<file path="config.mk">
export PLATFORM = ihp-sg13g2
export DESIGN_NAME = store_align_unit
export DESIGN_NICKNAME = d
export VERILOG_FILES = /design/src/rtl/store_align_unit_pkg.sv /design/src/rtl/store_align_unit_lane_shift.sv /design/src/rtl/store_align_unit.sv
export SDC_FILE = /design/constraint.sdc
export NUM_CORES = 1
export LEC_CHECK = 0
export BUFFER_PORTS_ARGS = -buffer_cell sg13g2_buf_2
export CAP_MARGIN = 20
export CORE_ASPECT_RATIO = 0.6
export CORE_MARGIN = 24
export CORE_UTILIZATION = 52
export CTS_BUF_LIST = sg13g2_buf_4 sg13g2_buf_8
export DETAILED_ROUTE_END_ITERATION = 12
export PLACE_DENSITY = 0.83
export SETUP_SLACK_MARGIN = 0.2
export SKIP_LAST_GASP = 1
export SLEW_MARGIN = 10
export SYNTH_ARGS = -nofsm -noshare
export SYNTH_HDL_FRONTEND = slang
export SYNTH_HIERARCHICAL = 1
export SYNTH_SLANG_ARGS = --single-unit
</file>
<file path="constraint.sdc">
create_clock -name i_clk -period 1.6 [get_ports i_clk]
set_input_delay 0.08 -clock i_clk [delete_from_list [all_inputs] [get_ports i_clk]]
set_output_delay 0.08 -clock i_clk [all_outputs]
set_load 0.1 [all_outputs]
</file>
<file path="src/rtl/store_align_unit_pkg.sv">
// Shared encodings for the store alignment unit: store-size selector values
// and FSM state constants.
package store_align_unit_pkg;

  localparam logic [1:0] SEL_WORD = 2'b00;
  localparam logic [1:0] SEL_BYTE = 2'b01;
  localparam logic [1:0] SEL_HALF = 2'b10;
  localparam logic [1:0] SEL_RSVD = 2'b11;

  localparam logic [1:0] ST_IDLE  = 2'b00;
  localparam logic [1:0] ST_BEAT0 = 2'b01;
  localparam logic [1:0] ST_BEAT1 = 2'b10;

endpackage

</file>
<file path="src/rtl/store_align_unit_lane_shift.sv">
// Combinational lane placement of a store: masks rt to the store size and
// positions data/byte-enables for the first and (STORE_MISALIGN_SPLIT_EN) second beat.
module store_lane_shift
  import store_align_unit_pkg::*;
#(
  parameter int BITS_SIZE      = 32,
  parameter int BITS_EXTENSION = 2,
  parameter int OFFW           = 2
) (
  input  logic [BITS_EXTENSION-1:0] sel_i,
  input  logic [OFFW-1:0]           offset_i,
  input  logic [BITS_SIZE-1:0]      data_i,
  output logic [BITS_SIZE-1:0]      beat0_data_o,
  output logic [BITS_SIZE/8-1:0]    beat0_be_o,
`ifdef STORE_MISALIGN_SPLIT_EN
  output logic [BITS_SIZE-1:0]      beat1_data_o,
  output logic [BITS_SIZE/8-1:0]    beat1_be_o,
`endif
  output logic                      split_o
);

  localparam int NB  = BITS_SIZE / 8;
  localparam int SZW = OFFW + 2;

  logic [BITS_SIZE-1:0] masked_s;
  logic [NB-1:0]        mask_be_s;
  logic [SZW-1:0]       size_bytes_s;

  // Size decode: reserved encodings fall to full width and are trapped by the top.
  always_comb begin
    case (sel_i)
      SEL_BYTE: begin
        masked_s     = {{(BITS_SIZE-8){1'b0}}, data_i[7:0]};
        mask_be_s    = {{(NB-1){1'b0}}, 1'b1};
        size_bytes_s = SZW'(32'd1);
      end
      SEL_HALF: begin
        masked_s     = {{(BITS_SIZE-16){1'b0}}, data_i[15:0]};
        mask_be_s    = {{(NB-2){1'b0}}, 2'b11};
        size_bytes_s = SZW'(32'd2);
      end
      default: begin
        masked_s     = data_i;
        mask_be_s    = {NB{1'b1}};
        size_bytes_s = SZW'(NB);
      end
    endcase
  end

  assign split_o = (SZW'(offset_i) + size_bytes_s) > SZW'(NB);

`ifdef STORE_MISALIGN_SPLIT_EN
  // Shifting into a double-width vector makes the upper half the spill-over beat.
  logic [2*BITS_SIZE-1:0] ext_data_s;
  logic [2*NB-1:0]        ext_be_s;

  assign ext_data_s   = {{BITS_SIZE{1'b0}}, masked_s} << {offset_i, 3'b000};
  assign ext_be_s     = {{NB{1'b0}}, mask_be_s} << offset_i;
  assign beat0_data_o = ext_data_s[BITS_SIZE-1:0];
  assign beat1_data_o = ext_data_s[2*BITS_SIZE-1:BITS_SIZE];
  assign beat0_be_o   = ext_be_s[NB-1:0];
  assign beat1_be_o   = ext_be_s[2*NB-1:NB];
`else
  assign beat0_data_o = masked_s << {offset_i, 3'b000};
  assign beat0_be_o   = mask_be_s << offset_i;
`endif

endmodule

</file>
<file path="src/rtl/store_align_unit.sv">
// Store alignment unit: accepts one store, emits one or two registered memory
// write beats. Split (misaligned) stores are executed only with STORE_MISALIGN_SPLIT_EN.
module store_align_unit
  import store_align_unit_pkg::*;
#(
  parameter int BITS_SIZE      = 32,
  parameter int BITS_ADDR      = 32,
  parameter int BITS_EXTENSION = 2
) (
  input  logic                      i_clk,
  input  logic                      i_rst_n,
  input  logic                      i_valid,
  output logic                      o_ready,
  input  logic [BITS_ADDR-1:0]      i_addr,
  input  logic [BITS_SIZE-1:0]      i_dato_rt,
  input  logic [BITS_EXTENSION-1:0] i_ctl_select,
  output logic                      o_mem_valid,
  input  logic                      i_mem_ready,
  output logic [BITS_ADDR-1:0]      o_mem_addr,
  output logic [BITS_SIZE-1:0]      o_mem_data,
  output logic [BITS_SIZE/8-1:0]    o_mem_be,
  output logic                      o_exc
);

  localparam int NB   = BITS_SIZE / 8;
  localparam int OFFW = (NB > 1) ? $clog2(NB) : 1;

  logic [OFFW-1:0]      offset_s;
  logic [BITS_ADDR-1:0] base_addr_s;
  logic [BITS_SIZE-1:0] beat0_data_s;
  logic [NB-1:0]        beat0_be_s;
  logic                 split_s;
  logic                 exc_s;

  logic [1:0]           state_q, state_d;
  logic                 mem_valid_q, mem_valid_d;
  logic [BITS_ADDR-1:0] mem_addr_q, mem_addr_d;
  logic [BITS_SIZE-1:0] mem_data_q, mem_data_d;
  logic [NB-1:0]        mem_be_q, mem_be_d;
  logic                 exc_q, exc_d;

  assign offset_s    = OFFW'(i_addr % BITS_ADDR'(NB));
  assign base_addr_s = i_addr - BITS_ADDR'(offset_s);

`ifdef STORE_MISALIGN_SPLIT_EN
  logic [BITS_SIZE-1:0] beat1_data_s;
  logic [NB-1:0]        beat1_be_s;
  logic                 split_q, split_d;
  logic [BITS_ADDR-1:0] b1_addr_q, b1_addr_d;
  logic [BITS_SIZE-1:0] b1_data_q, b1_data_d;
  logic [NB-1:0]        b1_be_q, b1_be_d;

  assign exc_s = (i_ctl_select == SEL_RSVD);
`else
  assign exc_s = (i_ctl_select == SEL_RSVD) || split_s;
`endif

  store_lane_shift #(
    .BITS_SIZE      (BITS_SIZE),
    .BITS_EXTENSION (BITS_EXTENSION),
    .OFFW           (OFFW)
  ) u_lane_shift (
    .sel_i        (i_ctl_select),
    .offset_i     (offset_s),
    .data_i       (i_dato_rt),
    .beat0_data_o (beat0_data_s),
    .beat0_be_o   (beat0_be_s),
`ifdef STORE_MISALIGN_SPLIT_EN
    .beat1_data_o (beat1_data_s),
    .beat1_be_o   (beat1_be_s),
`endif
    .split_o      (split_s)
  );

  // Beat outputs are loaded on state transitions so they stay put under back-pressure.
  always_comb begin
    state_d     = state_q;
    mem_valid_d = mem_valid_q;
    mem_addr_d  = mem_addr_q;
    mem_data_d  = mem_data_q;
    mem_be_d    = mem_be_q;
    exc_d       = 1'b0;
`ifdef STORE_MISALIGN_SPLIT_EN
    split_d     = split_q;
    b1_addr_d   = b1_addr_q;
    b1_data_d   = b1_data_q;
    b1_be_d     = b1_be_q;
`endif
    case (state_q)
      ST_IDLE: begin
        if (i_valid) begin
          if (exc_s) begin
            exc_d = 1'b1;
          end else begin
            state_d     = ST_BEAT0;
            mem_valid_d = 1'b1;
            mem_addr_d  = base_addr_s;
            mem_data_d  = beat0_data_s;
            mem_be_d    = beat0_be_s;
`ifdef STORE_MISALIGN_SPLIT_EN
            split_d     = split_s;
            b1_addr_d   = base_addr_s + BITS_ADDR'(NB);
            b1_data_d   = beat1_data_s;
            b1_be_d     = beat1_be_s;
`endif
          end
        end else begin
          state_d = ST_IDLE;
        end
      end
      ST_BEAT0: begin
        if (i_mem_ready) begin
`ifdef STORE_MISALIGN_SPLIT_EN
          if (split_q) begin
            state_d    = ST_BEAT1;
            mem_addr_d = b1_addr_q;
            mem_data_d = b1_data_q;
            mem_be_d   = b1_be_q;
          end else begin
            state_d     = ST_IDLE;
            mem_valid_d = 1'b0;
            mem_addr_d  = '0;
            mem_data_d  = '0;
            mem_be_d    = '0;
          end
`else
          state_d     = ST_IDLE;
          mem_valid_d = 1'b0;
          mem_addr_d  = '0;
          mem_data_d  = '0;
          mem_be_d    = '0;
`endif
        end else begin
          state_d = ST_BEAT0;
        end
      end
`ifdef STORE_MISALIGN_SPLIT_EN
      ST_BEAT1: begin
        if (i_mem_ready) begin
          state_d     = ST_IDLE;
          mem_valid_d = 1'b0;
          mem_addr_d  = '0;
          mem_data_d  = '0;
          mem_be_d    = '0;
        end else begin
          state_d = ST_BEAT1;
        end
      end
`endif
      default: begin
        state_d     = ST_IDLE;
        mem_valid_d = 1'b0;
        mem_addr_d  = '0;
        mem_data_d  = '0;
        mem_be_d    = '0;
      end
    endcase
  end

  // State and output registers.
  always_ff @(posedge i_clk or negedge i_rst_n) begin
    if (!i_rst_n) begin
      state_q     <= ST_IDLE;
      mem_valid_q <= 1'b0;
      mem_addr_q  <= '0;
      mem_data_q  <= '0;
      mem_be_q    <= '0;
      exc_q       <= 1'b0;
`ifdef STORE_MISALIGN_SPLIT_EN
      split_q     <= 1'b0;
      b1_addr_q   <= '0;
      b1_data_q   <= '0;
      b1_be_q     <= '0;
`endif
    end else begin
      state_q     <= state_d;
      mem_valid_q <= mem_valid_d;
      mem_addr_q  <= mem_addr_d;
      mem_data_q  <= mem_data_d;
      mem_be_q    <= mem_be_d;
      exc_q       <= exc_d;
`ifdef STORE_MISALIGN_SPLIT_EN
      split_q     <= split_d;
      b1_addr_q   <= b1_addr_d;
      b1_data_q   <= b1_data_d;
      b1_be_q     <= b1_be_d;
`endif
    end
  end

  assign o_ready     = (state_q == ST_IDLE);
  assign o_mem_valid = mem_valid_q;
  assign o_mem_addr  = mem_addr_q;
  assign o_mem_data  = mem_data_q;
  assign o_mem_be    = mem_be_q;
  assign o_exc       = exc_q;

endmodule

</file>
==> impl_results.html, run 1 <==
<table>
<tr><th>Metric</th><th>Value</th></tr>
<tr><th colspan="2">Power</th></tr>
<tr><td>Power per cell area</td><td>750 nW/um2</td></tr>
<tr><td>Largest vdd supply drop</td><td>0.0104 V</td></tr>
<tr><td>Post-layout total power</td><td>about 6.3 mW</td></tr>
<tr><td>Leakage power of the design</td><td>between 200 and 300 nW</td></tr>
<tr><th colspan="2">Hold path</th></tr>
<tr><td>Cells on Worst Hold Path</td><td>2</td></tr>
<tr><td>Worst hold path type</td><td>input port to flop</td></tr>
<tr><th colspan="2">Synth</th></tr>
<tr><td>Synth Area per Inst</td><td>19.4 um2</td></tr>
<tr><td>Post-synthesis instance total</td><td>341</td></tr>
<tr><td>Sequential area share after synthesis</td><td>between 50 and 60%</td></tr>
<tr><td>Distinct cells, synth</td><td>23</td></tr>
<tr><td>Yosys reg bits</td><td>69</td></tr>
<tr><td>Cell area after synthesis</td><td>6610 um2</td></tr>
<tr><td>Yosys warning count</td><td>4</td></tr>
<tr><th colspan="2">Final layout</th></tr>
<tr><td>Area growth from synthesis to final layout</td><td>27.1%</td></tr>
<tr><td>Count of filler cells inserted in the layout</td><td>577</td></tr>
<tr><td>Antenna diodes</td><td>0</td></tr>
<tr><td>Final non-filler cell area</td><td>approximately 8400 um2</td></tr>
<tr><td>Share of post-route cells with drive strength above 1</td><td>32.0%</td></tr>
<tr><td>Utilization after layout</td><td>a little over two thirds</td></tr>
<tr><td>Count of placed standard cells in the final layout, fillers left out</td><td>534</td></tr>
<tr><td>Final net count</td><td>595</td></tr>
<tr><th colspan="2">Run</th></tr>
<tr><td>Max-capacitance violation count</td><td>0</td></tr>
<tr><th colspan="2">Worst setup path</th></tr>
<tr><td>Reg2Reg Capture Point</td><td>o_mem_data[3]$_DFFE_PN0P_</td></tr>
<tr><td>Crit Reg-Reg Startpoint</td><td>state_q[0]$_DFFE_PN0P_</td></tr>
<tr><td>Class of the most critical setup path</td><td>input port to flop</td></tr>
<tr><td>Cell mode on critical path</td><td>buf_2</td></tr>
<tr><td>Max stage delay cell, worst path</td><td>nand2b_1</td></tr>
<tr><td>R2R Setup Slk</td><td>0.56 ns</td></tr>
<tr><td>Kind of end point of the critical path</td><td>flop</td></tr>
<tr><td>Peak fanout along the critical path</td><td>8</td></tr>
<tr><td>Worst path required time</td><td>1.71 ns</td></tr>
<tr><td>Capture point of the critical path</td><td>o_mem_data[1]$_DFFE_PN0P_</td></tr>
<tr><td>Crit. path cell count</td><td>9</td></tr>
<tr><td>Number of buffers and inverters on the critical path</td><td>3</td></tr>
<tr><td>Worst reg2reg path depth</td><td>5</td></tr>
<tr><td>Largest stage delay on the critical path</td><td>0.19 ns</td></tr>
<tr><td>Origin of the worst setup path</td><td>i_ctl_select[1]</td></tr>
<tr><td>Data arrival time at the worst-slack endpoint</td><td>about 1.3 ns</td></tr>
<tr><td>Sort of element at the start of the critical path</td><td>input port</td></tr>
<tr><td>Critical path, cell by cell</td><td>buf_2 &gt; nand2b_1 &gt; o21ai_1 &gt; nor2_1 &gt; a21oi_1 &gt; nand2_2 &gt; buf_8 &gt; buf_2 &gt; mux2_1</td></tr>
<tr><td>Top delay family on crit path</td><td>simple AND/OR/NAND/NOR gates</td></tr>
<tr><th colspan="2">Clock tree</th></tr>
<tr><td>Clock latency on the worst-skew pair</td><td>0.23 ns</td></tr>
<tr><td>Count of H-tree levels built during CTS</td><td>4</td></tr>
<tr><td>Clock tree from TritonCTS</td><td>built</td></tr>
<tr><td>Total clock sinks</td><td>slightly below 70</td></tr>
<tr><td>Number of gates given a new drive strength after cts</td><td>0</td></tr>
<tr><td>Num CTS Buffers</td><td>17</td></tr>
<tr><td>Quantity of hold-fixing buffers added after cts</td><td>1</td></tr>
<tr><td>Clock buffer depth</td><td>2</td></tr>
<tr><td>Post-CTS Setup Inserts</td><td>0</td></tr>
<tr><td>Clock tree root driver cell</td><td>buf_8</td></tr>
<tr><td>Clock edge transition at the registers on the reported setup and hold paths</td><td>0.03 ns</td></tr>
<tr><th colspan="2">Floorplan</th></tr>
<tr><td>Horizontal die dimension</td><td>between 150 and 200 um</td></tr>
<tr><td>Total number of tap cells</td><td>0</td></tr>
<tr><td>Initial standard-cell utilization of the core</td><td>54.7%</td></tr>
<tr><td>Number of placement rows</td><td>22</td></tr>
<tr><td>Core Region</td><td>between 10000 and 15000 um2</td></tr>
<tr><td>Die area</td><td>26200 um2</td></tr>
<tr><td>Number of I/O pins</td><td>141</td></tr>
<tr><td>Die height</td><td>approximately 140 um</td></tr>
<tr><th colspan="2">STA</th></tr>
<tr><td>Worst hold margin</td><td>0.0448 ns</td></tr>
<tr><td>Number of pins with negative max-slew slack in the final report</td><td>0</td></tr>
<tr><td>Final WS setup</td><td>~0.43 ns</td></tr>
<tr><td>RSZ-0062 raised after global routing</td><td>false</td></tr>
<tr><td>Peak clock frequency supported by timing</td><td>~0.86 GHz</td></tr>
<tr><td>Final clock skew</td><td>between 0.003 and 0.004 ns</td></tr>
<tr><td>Final setup violation count</td><td>0</td></tr>
<tr><td>Setup TNS after final layout</td><td>0 ns</td></tr>
<tr><td>Fin crit period</td><td>1.17 ns</td></tr>
<tr><td>Measured slew at the worst slew-check pin</td><td>roughly 0.31 ns</td></tr>
<tr><td>Final Cycle Share</td><td>72.9%</td></tr>
<tr><td>Final Hold Fails</td><td>0</td></tr>
<tr><td>Max transition margin</td><td>just under 90%</td></tr>
<tr><td>Max-fanout violation count</td><td>1</td></tr>
<tr><th colspan="2">Detailed routing</th></tr>
<tr><td>Via count of the routed design</td><td>3026</td></tr>
<tr><td>Drt first-iter violations</td><td>260</td></tr>
<tr><td>Detailed-route vias per instance</td><td>5.67</td></tr>
<tr><td>Number of nets with antenna violations after detailed routing</td><td>0</td></tr>
<tr><td>Remaining design rule violation count</td><td>0</td></tr>
<tr><td>Routed wire length</td><td>between 15000 and 20000 um</td></tr>
<tr><td>Per-cell routed wire length</td><td>30.6 um</td></tr>
<tr><td>First-pass DRT Iterations</td><td>4</td></tr>
<tr><th colspan="2">Global route</th></tr>
<tr><td>Initial antenna violation count</td><td>0</td></tr>
<tr><td>Pin count of the biggest net entering global routing</td><td>17</td></tr>
<tr><td>Wire length of the first global-routing pass</td><td>24000 um</td></tr>
<tr><td>GRT overflow</td><td>0</td></tr>
<tr><td>Gr usage total</td><td>8.51%</td></tr>
<tr><td>Via count of the first global-routing pass</td><td>3332</td></tr>
<tr><th colspan="2">Placed design</th></tr>
<tr><td>DP Area</td><td>between 7000 and 8000 um2</td></tr>
<tr><td>Quantity of I/O buffers inserted on ports</td><td>between 100 and 150</td></tr>
<tr><td>Final estimated routing congestion in global placement</td><td>0.548</td></tr>
<tr><td>DP Wirelength</td><td>~14000 um</td></tr>
<tr><td>Cell Count Post-Placement</td><td>just over 500</td></tr>
<tr><td>Post-placement setup slack</td><td>0.234 ns</td></tr>
<tr><th colspan="2">Outcome</th></tr>
<tr><td>Violated checks</td><td>fanout limit</td></tr>
<tr><td>Status</td><td>finished, violations left</td></tr>
</table>
## cells by family (layout without fill, tap and decap cells)
group | count (synthesis) | count (layout) | share of synthesized area, %
AOI/OAI and AO/OA | 21 | 21 | 3.10
and+or+nand+nor | 146 | 146 | 19.5
DFF | 69 | 69 | 51.1
buffers and inverters | 29 | 221 | 5.41
other | 1 | 2 | 0.110
muxes | 74 | 74 | 20.5
xor gates and xnor gates | 1 | 1 | 0.220
## cells in the final DEF, fill, tap and decap left out, drive strengths merged
| master | instances |
|---|---|
| buf | 206 |
| and2 | 74 |
| mux2 | 74 |
| dfrbpq | 69 |
| nand3 | 32 |
| inv | 14 |
| nor2 | 14 |
| nand2 | 12 |
| nor2b | 12 |
| o21ai | 11 |
| a22oi | 8 |
| a21oi | 2 |
| tielo | 2 |
| nand2b | 2 |
| dlygate4sd3 | 1 |
| xnor2 | 1 |
## cells in the mapped netlist
library cell | n | area share, %
nor2b_1 | 10 | 1.4
o21ai_1 | 11 | 1.5
buf_1 | 10 | 1.1
nor2_1 | 13 | 1.4
nand2b_1 | 2 | 0.27
xnor2_1 | 1 | 0.22
a22oi_1 | 8 | 1.3
buf_8 | 8 | 2.9
dfrbpq_1 | 69 | 51
inv_1 | 2 | 0.16
a21oi_1 | 2 | 0.27
inv_2 | 1 | 0.11
mux2_2 | 6 | 1.8
nand2_1 | 11 | 1.2
tielo | 1 | 0.11
and2_1 | 74 | 10
buf_2 | 7 | 0.96
nor2_2 | 1 | 0.16
mux2_1 | 68 | 19
nand2_2 | 1 | 0.16
nor2b_2 | 2 | 0.38
buf_4 | 1 | 0.22
nand3_1 | 32 | 4.4
## where the power goes
group	total [mW]	switching [mW]	internal, mW
Combinational	2.11	1.54	0.570
Sequential	2.90	0.117	2.79
Clock	1.29	0.500	0.792
## sequential cells by signal (all words and copies together), names as in the netlist
signal,flops
o_mem_data,32
o_mem_addr,30
o_mem_be,4
o_exc,1
o_mem_valid,1
state_q,1
## layout make-up
class	count	area, um2	share of cell area [%]
tie	2	14.5	0.173
clock buffer	17	401	4.77
sequential	69	3380	40.2
inverter	3	18.1	0.216
multi-input combinational	242	2860	34.1
timing repair buffer	190	1660	19.8
clock inverter	11	59.9	0.713
## worst min path at each step
stage | endpoint | startpoint | slack [ns]
floorplan | state_q[0]$_DFFE_PN0P_ | i_mem_ready | 0.15
finish | o_mem_addr[14]$_DFFE_PN0P_ | i_addr[14] | 0.04
global route | o_mem_addr[13]$_DFFE_PN0P_ | i_addr[13] | 0.03
detailed placement | state_q[0]$_DFFE_PN0P_ | i_mem_ready | 0.23
CTS | o_mem_addr[13]$_DFFE_PN0P_ | i_addr[13] | 0.03
global placement | state_q[0]$_DFFE_PN0P_ | i_mem_ready | 0.22
## metal layers
layer	wire length, um	global-route usage (%)	vias to the layer above
Metal3	8150	15.1	56
Metal4	259	0	0
Metal1	-	-	1581
Metal5	0	0	-
Metal2	7900	19.4	1389
Note: power is estimated with default switching activity, not from simulation.
==> run 2, diff against run 1 <==
ABC_AREA = 1   (was not set)
CORE_UTILIZATION = 47   (was 52)
PLACE_DENSITY = 0.79   (was 0.83)
clock period = 1.05 ns   (was 1.6 ns; I/O delays follow)
==> run 2 against run 1 <==
Net effect:
- the run still ends with fanout limit unresolved
- global-route usage rose by 0.95 points
- hold slack got worse by 0.028 ns
- core utilization rose by 1.7 points
- combinational power rose by 41%
- flip-flop and latch count did not move
- synthesized cell count rose by 31%
- area after synthesis rose by 1.1%
==> impl_results.html, run 2 <==
<table>
<tr><th>Metric</th><th>Value</th></tr>
<tr><th colspan="2">Global route</th></tr>
<tr><td>GRT overflow</td><td>0</td></tr>
<tr><td>Gr usage total</td><td>9.45%</td></tr>
<tr><td>Wire length of the first global-routing pass</td><td>about 30000 um</td></tr>
<tr><td>Pin count of the biggest net entering global routing</td><td>17</td></tr>
<tr><td>Initial antenna violation count</td><td>0</td></tr>
<tr><td>Via count of the first global-routing pass</td><td>4227</td></tr>
<tr><th colspan="2">Placed design</th></tr>
<tr><td>Final estimated routing congestion in global placement</td><td>roughly 0.56</td></tr>
<tr><td>DP Wirelength</td><td>15600 um</td></tr>
<tr><td>DP Area</td><td>8500 um2</td></tr>
<tr><td>Post-placement setup slack</td><td>-0.0196 ns</td></tr>
<tr><td>Quantity of I/O buffers inserted on ports</td><td>roughly 140</td></tr>
<tr><th colspan="2">Synth</th></tr>
<tr><td>Cell area after synthesis</td><td>roughly 6700 um2</td></tr>
<tr><td>Synth Area per Inst</td><td>15.0 um2</td></tr>
<tr><td>Count leader, synth</td><td>nand3_1</td></tr>
<tr><td>Most used standard cells in the synthesized netlist</td><td>nand3_1 (165), nand2_1 (118), dfrbpq_1 (69), buf_1 (24), a21oi_1 (12)</td></tr>
<tr><td>Area share of the largest cell type after synthesis</td><td>50.6%</td></tr>
<tr><td>Sequential area share after synthesis</td><td>50.6%</td></tr>
<tr><td>Most area-hungry cell type in the Yosys netlist</td><td>dfrbpq_1</td></tr>
<tr><td>Post-synthesis instance total</td><td>447</td></tr>
<tr><td>Distinct cells, synth</td><td>23</td></tr>
<tr><td>Main synth FF type</td><td>dfrbpq_1</td></tr>
<tr><td>Yosys warning count</td><td>4</td></tr>
<tr><td>Cell types with the largest area share after synthesis</td><td>dfrbpq_1 (51%), nand3_1 (22%), nand2_1 (13%), buf_1 (2.6%), a21oi_1 (1.6%)</td></tr>
<tr><td>Yosys reg bits</td><td>69</td></tr>
<tr><th colspan="2">STA</th></tr>
<tr><td>Final Hold Fails</td><td>0</td></tr>
<tr><td>Final clock skew</td><td>0.00396 ns</td></tr>
<tr><td>RSZ-0062 raised after global routing</td><td>true</td></tr>
<tr><td>Peak clock frequency supported by timing</td><td>around 1.0 GHz</td></tr>
<tr><td>Number of pins with negative max-slew slack in the final report</td><td>0</td></tr>
<tr><td>Max-fanout violation count</td><td>1</td></tr>
<tr><td>Final setup violation count</td><td>0</td></tr>
<tr><td>Max transition margin</td><td>90.9%</td></tr>
<tr><td>Fin crit period</td><td>0.956 ns</td></tr>
<tr><td>Worst hold margin</td><td>0.0166 ns</td></tr>
<tr><td>Setup TNS after final layout</td><td>0 ns</td></tr>
<tr><td>Measured slew at the worst slew-check pin</td><td>0.229 ns</td></tr>
<tr><td>Final Cycle Share</td><td>around nine tenths</td></tr>
<tr><td>Final WS setup</td><td>0.0936 ns</td></tr>
<tr><th colspan="2">Floorplan</th></tr>
<tr><td>Number of I/O pins</td><td>141</td></tr>
<tr><td>Total number of tap cells</td><td>0</td></tr>
<tr><td>Number of placement rows</td><td>23</td></tr>
<tr><td>Die height</td><td>140 um</td></tr>
<tr><td>Core Region</td><td>13400 um2</td></tr>
<tr><td>Initial standard-cell utilization of the core</td><td>50.1%</td></tr>
<tr><td>Horizontal die dimension</td><td>202 um</td></tr>
<tr><td>Die area</td><td>28300 um2</td></tr>
<tr><th colspan="2">Clock tree</th></tr>
<tr><td>Clock buffer depth</td><td>2</td></tr>
<tr><td>Count of H-tree levels built during CTS</td><td>4</td></tr>
<tr><td>Total clock sinks</td><td>between 60 and 70</td></tr>
<tr><td>Num CTS Buffers</td><td>17</td></tr>
<tr><td>Clock tree root driver cell</td><td>buf_8</td></tr>
<tr><td>Clock latency on the worst-skew pair</td><td>~0.23 ns</td></tr>
<tr><td>Clock tree from TritonCTS</td><td>built</td></tr>
<tr><td>Clock edge transition at the registers on the reported setup and hold paths</td><td>0.03 ns</td></tr>
<tr><th colspan="2">Worst setup path</th></tr>
<tr><td>Worst path required time</td><td>between 1 and 1.5 ns</td></tr>
<tr><td>Kind of end point of the critical path</td><td>flop</td></tr>
<tr><td>Peak fanout along the critical path</td><td>7</td></tr>
<tr><td>Data arrival time at the worst-slack endpoint</td><td>1.06 ns</td></tr>
<tr><td>Sort of element at the start of the critical path</td><td>flop</td></tr>
<tr><td>Class of the most critical setup path</td><td>flop to flop</td></tr>
<tr><th colspan="2">Outcome</th></tr>
<tr><td>Status</td><td>finished, violations left</td></tr>
<tr><td>Violated checks</td><td>fanout limit</td></tr>
<tr><th colspan="2">Final layout</th></tr>
<tr><td>Area growth from synthesis to final layout</td><td>42.2%</td></tr>
<tr><td>Largest register FFs</td><td>32</td></tr>
<tr><td>Final non-filler cell area</td><td>9510 um2</td></tr>
<tr><td>Antenna diodes</td><td>0</td></tr>
<tr><td>Final net count</td><td>751</td></tr>
<tr><td>Count of filler cells inserted in the layout</td><td>604</td></tr>
<tr><td>Commonest non-fill, non-tap cell in the layout</td><td>nand3_1</td></tr>
<tr><td>Share of post-route cells with drive strength above 1</td><td>31.4%</td></tr>
<tr><td>Leading cell types in the layout, fill and taps excluded</td><td>nand3_1 (165), buf_2 (157), nand2_1 (117), dfrbpq_1 (68), buf_1 (42)</td></tr>
<tr><th colspan="2">Detailed routing</th></tr>
<tr><td>Metal4 routed wirelength</td><td>925 um</td></tr>
<tr><td>Detail Route Metal3 WL</td><td>~9400 um</td></tr>
<tr><td>Remaining design rule violation count</td><td>0</td></tr>
<tr><td>Via count of the routed design</td><td>approximately 4.2k</td></tr>
<tr><td>Routed wire length</td><td>around 20000 um</td></tr>
<tr><td>First-pass DRT Iterations</td><td>5</td></tr>
<tr><td>Per-cell routed wire length</td><td>around 30 um</td></tr>
<tr><td>Drt first-iter violations</td><td>542</td></tr>
<tr><td>Detailed-route vias per instance</td><td>6.04</td></tr>
<tr><td>Metal2 wire length</td><td>9920 um</td></tr>
<tr><td>Number of nets with antenna violations after detailed routing</td><td>0</td></tr>
<tr><th colspan="2">Hold path</th></tr>
<tr><td>Worst hold path type</td><td>input port to flop</td></tr>
<tr><th colspan="2">Power</th></tr>
<tr><td>Leakage power of the design</td><td>323 nW</td></tr>
<tr><td>Largest vdd supply drop</td><td>0.0126 V</td></tr>
<tr><td>Power per cell area</td><td>980 nW/um2</td></tr>
<tr><td>Post-layout total power</td><td>9.32 mW</td></tr>
<tr><th colspan="2">Run</th></tr>
<tr><td>Max-capacitance violation count</td><td>0</td></tr>
</table>
## run 2: power by group
part	internal, mW	switching [mW]	total (mW)
clock	1.21	0.796	2.00
sequential	4.16	0.169	4.33
combinational	0.740	2.24	2.98
## run 2: kinds of logic (layout without fill, tap and decap cells)
| group | after synthesis | count (layout) | share of synthesized area, % |
|---|---|---|---|
| buffers and inverters | 47 | 289 | 6.79 |
| flip-flops | 69 | 69 | 50.6 |
| AO/OA/AOI/OAI | 17 | 17 | 2.33 |
| XOR/XNOR | 1 | 1 | 0.217 |
| multiplexers | 5 | 5 | 1.36 |
| other | 1 | 2 | 0.109 |
| AND/OR/NAND/NOR | 307 | 307 | 38.6 |
## run 2: worst max-delay path: stages, from the launching register on
cell	delay (ns)
dfrbpq_2	0.19
nor2_2	0.09
nand3_1	0.19
buf_4	0.16
buf_8	0.09
nand3_1	0.04
nand2_1	0.07
## run 2: timing repair
action | 4_1_cts | 5_1_grt
resized for setup | 18 | 5
hold buffers | 21 | 4
setup endpoints to repair | 67 | 70
pin swaps | 5 | 1
endpoints found under the hold margin | 21 | 4
setup buffers | 4 | 1
## run 2: final timing paths
| kind | start | to | slack [ns] | depth (start not counted) |
|---|---|---|---|---|
| setup / recovery | state_q[0]$_DFFE_PN0P_ | o_mem_addr[28]$_DFFE_PN0P_ | 0.09 | 6 |
| hold / removal | i_addr[8] | o_mem_addr[8]$_DFFE_PN0P_ | 0.02 | 3 |
| setup reg to reg | state_q[0]$_DFFE_PN0P_ | o_mem_addr[28]$_DFFE_PN0P_ | 0.09 | 6 |
| hold reg to reg | o_mem_data[12]$_DFFE_PN0P_ | o_mem_data[12]$_DFFE_PN0P_ | 0.29 | 2 |
| max in group asynchronous | i_rst_n | o_mem_data[28]$_DFFE_PN0P_ | 0.61 | 3 |
| min in group asynchronous | i_rst_n | o_mem_data[23]$_DFFE_PN0P_ | 0.11 | 1 |
## run 2: final cells by class
cell class / count / area, um2 / share of cell area [%]
Clock buffer: 17 / 401 / 4.22
Inverter: 8 / 79.8 / 0.840
Tie cell: 2 / 14.5 / 0.153
Timing Repair Buffer: 253 / 2710 / 28.5
Sequential cell: 69 / 3380 / 35.6
Multi-Input combinational cell: 330 / 2860 / 30.1
Clock inverter: 11 / 59.9 / 0.630
## run 2: stage by stage
stage	std cells	util, %
after floorplan	448	-
after global placement	632	63.7
after detailed placement	632	63.7
after CTS	685	70.5
after global routing	690	71.2
final	690	71.2
## run 2: routing by layer
metal	part of all wire [%]	GRT usage, %	vias to the layer above
Metal2	49	22.6	1944
Metal4	4.5	0.0785	9
Metal3	46	15.8	174
Metal5	0.63	0.109	-
Metal1	-	-	2039
==> run 3, diff against run 2 <==
CORE_MARGIN = not set   (was 24)
SYNTH_HIERARCHICAL = not set   (was 1)
==> run 3 against run 2 <==
Net effect:
- the run ends with fanout limit, setup timing unresolved
- flip-flop and latch count did not move
- core utilization rose by 4.2 points
- critical path type unchanged
- non-clock buffer count fell by 2
- largest cell class unchanged
- count of clock-buffer cells in the layout did not move
==> impl_results.html, run 3 <==
<table>
<tr><th>Metric</th><th>Value</th></tr>
<tr><th colspan="2">Outcome</th></tr>
<tr><td>Status</td><td>finished, violations left</td></tr>
<tr><td>Violated checks</td><td>fanout limit, setup timing</td></tr>
<tr><th colspan="2">Global route</th></tr>
<tr><td>Wire length of the first global-routing pass</td><td>27100 um</td></tr>
<tr><td>Initial antenna violation count</td><td>0</td></tr>
<tr><td>Via count of the first global-routing pass</td><td>3973</td></tr>
<tr><td>GRT overflow</td><td>0</td></tr>
<tr><td>Pin count of the biggest net entering global routing</td><td>17</td></tr>
<tr><td>Gr usage total</td><td>10.1%</td></tr>
<tr><th colspan="2">Worst setup path</th></tr>
<tr><td>Peak fanout along the critical path</td><td>2</td></tr>
<tr><td>Crit Reg-Reg Startpoint</td><td>state_q[0]$_DFFE_PN0P_</td></tr>
<tr><td>Class of the most critical setup path</td><td>flop to flop</td></tr>
<tr><td>Worst path required time</td><td>1.15 ns</td></tr>
<tr><td>Sort of element at the start of the critical path</td><td>flop</td></tr>
<tr><td>Origin of the worst setup path</td><td>state_q[0]$_DFFE_PN0P_</td></tr>
<tr><td>Kind of end point of the critical path</td><td>flop</td></tr>
<tr><td>Data arrival time at the worst-slack endpoint</td><td>1.17 ns</td></tr>
<tr><th colspan="2">Final layout</th></tr>
<tr><td>Share of post-route cells with drive strength above 1</td><td>34.3%</td></tr>
<tr><td>Largest register FFs</td><td>32</td></tr>
<tr><td>Leading cell types in the layout, fill and taps excluded</td><td>buf_2 (146), nand2_1 (89), nand3_1 (70), dfrbpq_1 (68), inv_1 (57)</td></tr>
<tr><td>Area growth from synthesis to final layout</td><td>52.3%</td></tr>
<tr><td>Commonest non-fill, non-tap cell in the layout</td><td>buf_2</td></tr>
<tr><td>Count of filler cells inserted in the layout</td><td>589</td></tr>
<tr><td>Antenna diodes</td><td>0</td></tr>
<tr><td>Count of placed standard cells in the final layout, fillers left out</td><td>711</td></tr>
<tr><td>Final net count</td><td>between 700 and 800</td></tr>
<tr><th colspan="2">Synth</th></tr>
<tr><td>Parity-gate share of the synthesized area counting xor and xnor cells</td><td>less than 1%</td></tr>
<tr><td>Most area-hungry cell type in the Yosys netlist</td><td>dfrbpq_1</td></tr>
<tr><td>Count leader, synth</td><td>nand2_1</td></tr>
<tr><td>Yosys reg bits</td><td>69</td></tr>
<tr><td>Post-synthesis simple-gate area fraction</td><td>around a third</td></tr>
<tr><td>Cell types with the largest area share after synthesis</td><td>dfrbpq_1 (52%), nand2_1 (14%), nand3_1 (9.8%), o21ai_1 (6.4%), nand2b_1 (4.3%)</td></tr>
<tr><td>Most used standard cells in the synthesized netlist</td><td>nand2_1 (122), nand3_1 (70), dfrbpq_1 (69), o21ai_1 (46), inv_1 (44)</td></tr>
<tr><td>Cell area after synthesis</td><td>about 6500 um2</td></tr>
<tr><td>Synth Area per Inst</td><td>14.3 um2</td></tr>
<tr><td>Post-synthesis compound-gate area fraction</td><td>around 6.7%</td></tr>
<tr><td>Post-synthesis instance total</td><td>between 400 and 500</td></tr>
<tr><td>Sequential area share after synthesis</td><td>51.9%</td></tr>
<tr><td>Distinct cells, synth</td><td>20</td></tr>
<tr><td>Main combinational cell family by area after synthesis</td><td>simple AND/OR/NAND/NOR gates</td></tr>
<tr><td>Area share of the largest cell type after synthesis</td><td>51.9%</td></tr>
<tr><td>Main synth FF type</td><td>dfrbpq_1</td></tr>
<tr><td>Yosys warning count</td><td>1</td></tr>
<tr><td>Multiplexer share of the synthesized area</td><td>0%</td></tr>
<tr><th colspan="2">Power</th></tr>
<tr><td>Largest vdd supply drop</td><td>0.0250 V</td></tr>
<tr><td>Leakage power of the design</td><td>293 nW</td></tr>
<tr><td>Power per cell area</td><td>around 1000 nW/um2</td></tr>
<tr><th colspan="2">STA</th></tr>
<tr><td>Number of pins with negative max-slew slack in the final report</td><td>0</td></tr>
<tr><td>Fin crit period</td><td>around 1.1 ns</td></tr>
<tr><td>Peak clock frequency supported by timing</td><td>0.941 GHz</td></tr>
<tr><td>RSZ-0062 raised after global routing</td><td>true</td></tr>
<tr><td>Max-fanout violation count</td><td>1</td></tr>
<tr><td>Measured slew at the worst slew-check pin</td><td>0.244 ns</td></tr>
<tr><td>Final Cycle Share</td><td>101%</td></tr>
<tr><td>Max transition margin</td><td>roughly 90%</td></tr>
<tr><td>Final Hold Fails</td><td>0</td></tr>
<tr><td>Final setup violation count</td><td>5</td></tr>
<tr><td>Final clock skew</td><td>0.00566 ns</td></tr>
<tr><td>Final WS setup</td><td>-0.0122 ns</td></tr>
<tr><th colspan="2">Floorplan</th></tr>
<tr><td>Number of placement rows</td><td>23</td></tr>
<tr><td>Horizontal die dimension</td><td>187 um</td></tr>
<tr><td>Die height</td><td>approximately 130 um</td></tr>
<tr><td>Die area</td><td>23600 um2</td></tr>
<tr><td>Initial standard-cell utilization of the core</td><td>49.5%</td></tr>
<tr><td>Total number of tap cells</td><td>0</td></tr>
<tr><td>Number of I/O pins</td><td>141</td></tr>
<tr><td>Core Region</td><td>13100 um2</td></tr>
<tr><th colspan="2">Clock tree</th></tr>
<tr><td>Num CTS Buffers</td><td>17</td></tr>
<tr><td>Clock buffer depth</td><td>2</td></tr>
<tr><td>Clock edge transition at the registers on the reported setup and hold paths</td><td>0.03 ns</td></tr>
<tr><td>Clock tree from TritonCTS</td><td>built</td></tr>
<tr><td>Clock latency on the worst-skew pair</td><td>0.22 ns</td></tr>
<tr><td>Clock tree root driver cell</td><td>buf_8</td></tr>
<tr><td>Total clock sinks</td><td>69</td></tr>
<tr><td>Count of H-tree levels built during CTS</td><td>4</td></tr>
<tr><th colspan="2">Hold path</th></tr>
<tr><td>Worst hold path startpoint</td><td>i_addr[8]</td></tr>
<tr><td>Worst hold path type</td><td>input port to flop</td></tr>
<tr><th colspan="2">Detailed routing</th></tr>
<tr><td>Detailed-route vias per instance</td><td>5.42</td></tr>
<tr><td>Remaining design rule violation count</td><td>0</td></tr>
<tr><td>Number of nets with antenna violations after detailed routing</td><td>0</td></tr>
<tr><td>First-pass DRT Iterations</td><td>4</td></tr>
<tr><td>Drt first-iter violations</td><td>between 150 and 200</td></tr>
<tr><td>Via count of the routed design</td><td>about 3.9k</td></tr>
<tr><td>Per-cell routed wire length</td><td>25.2 um</td></tr>
<tr><td>Routed wire length</td><td>17900 um</td></tr>
<tr><th colspan="2">Placed design</th></tr>
<tr><td>DP Wirelength</td><td>13800 um</td></tr>
<tr><td>Quantity of I/O buffers inserted on ports</td><td>138</td></tr>
<tr><td>Post-placement setup slack</td><td>-0.0268 ns</td></tr>
<tr><td>Final estimated routing congestion in global placement</td><td>0.550</td></tr>
<tr><td>Cell Count Post-Placement</td><td>between 600 and 700</td></tr>
<tr><th colspan="2">Run</th></tr>
<tr><td>Max-capacitance violation count</td><td>0</td></tr>
</table>
==> run 3: changes by cell type in the layout (fill, tap and decap cells not counted), moves of 8 or more <==
cell      change
buf_2        -11
buf_16       +10
nor2_1       +19
nand2_2      +31
o21ai_1      +42
a21oi_1       -9
inv_1        +42
nand2b_1     +25
nor2b_1       -9
nand2_1      -28
and2_1        +8
nand3_1      -95
==> run 3: cell type report <==
class,count,area (um2),area share (%)
tie,2,14.5,0.146
clock inverter,15,81.6,0.824
sequential,69,3380,34.1
multi-input combinational,310,2690,27.2
clock buffer,17,401,4.05
inverter,47,279,2.82
timing repair buffer,251,3060,30.9
==> run 3: final timing paths <==
check                                             end  slack [ns]  cells past startpoint
setup reg to reg                      o_exc$_DFF_PN0_       -0.01                     12
setup / recovery                      o_exc$_DFF_PN0_       -0.01                     12
hold / removal              o_mem_addr[8]$_DFFE_PN0P_        0.01                      3
min in group asynchronous  o_mem_addr[31]$_DFFE_PN0P_        0.08                      1
max in group asynchronous  o_mem_addr[27]$_DFFE_PN0P_        0.54                      3
hold reg to reg            o_mem_data[18]$_DFFE_PN0P_        0.29                      2
==> run 3: layer usage <==
layer / wire (um) / GRT usage [%] / up-vias / share of wire (%)
Metal1: - / - / 1989 / -
Metal2: 9290 / 23.8 / 1778 / 52
Metal3: 8280 / 17.4 / 84 / 46
Metal4: 349 / 0 / 0 / 1.9
Metal5: 0 / 0 / - / 0
==> run 3: power by group <==
group          internal, mW  switching [mW]
logic                 0.974            2.43
registers              4.21           0.179
clock network          1.22           0.771
total                  6.40            3.38
==> run 3: cell families (layout without fill, tap and decap cells) <==
family | count (synthesis) | after routing
other | 1 | 2
AO/OA/AOI/OAI | 48 | 48
AND/OR/NAND/NOR | 261 | 261
XOR/XNOR | 1 | 1
flip-flops | 69 | 69
buffers and inverters | 75 | 330
==> run 3: stage by stage <==
stage | TNS, ns | power (mW) | area (um2) | utilization, % | hold slack [ns]
finish | -0.0296 | 9.78 | 9910 | 75.4 | 0.0123
global route | -3.34 | 10.1 | 9910 | 75.4 | 0.00887
CTS | 0 | 9.65 | 9580 | 72.9 | 0.00148
detailed placement | -0.0847 | 7.43 | 8180 | 62.3 | 0.212
global placement | -0.00191 | 7.39 | 8180 | 62.2 | 0.219
floorplan | 0 | 6.65 | 6620 | - | 0.126
==> run 3: worst max-delay path, cell delays in order, from the launching register on <==
cell and delay [ns]:
dfrbpq_2 0.21, inv_8 0.03, nand2_2 0.06, buf_1 0.08
buf_1 0.07, buf_1 0.06, buf_1 0.07, buf_1 0.06
buf_1 0.06, buf_1 0.06, buf_1 0.07, buf_1 0.08
a21oi_2 0.05
==> run 3: timing repair <==
action	in CTS	in global routing
hold buffers	29	0
hold endpoints to repair	29	0
setup buffers	13	6
gates resized for setup	39	43
setup endpoints to repair	67	70
pin swaps	6	9
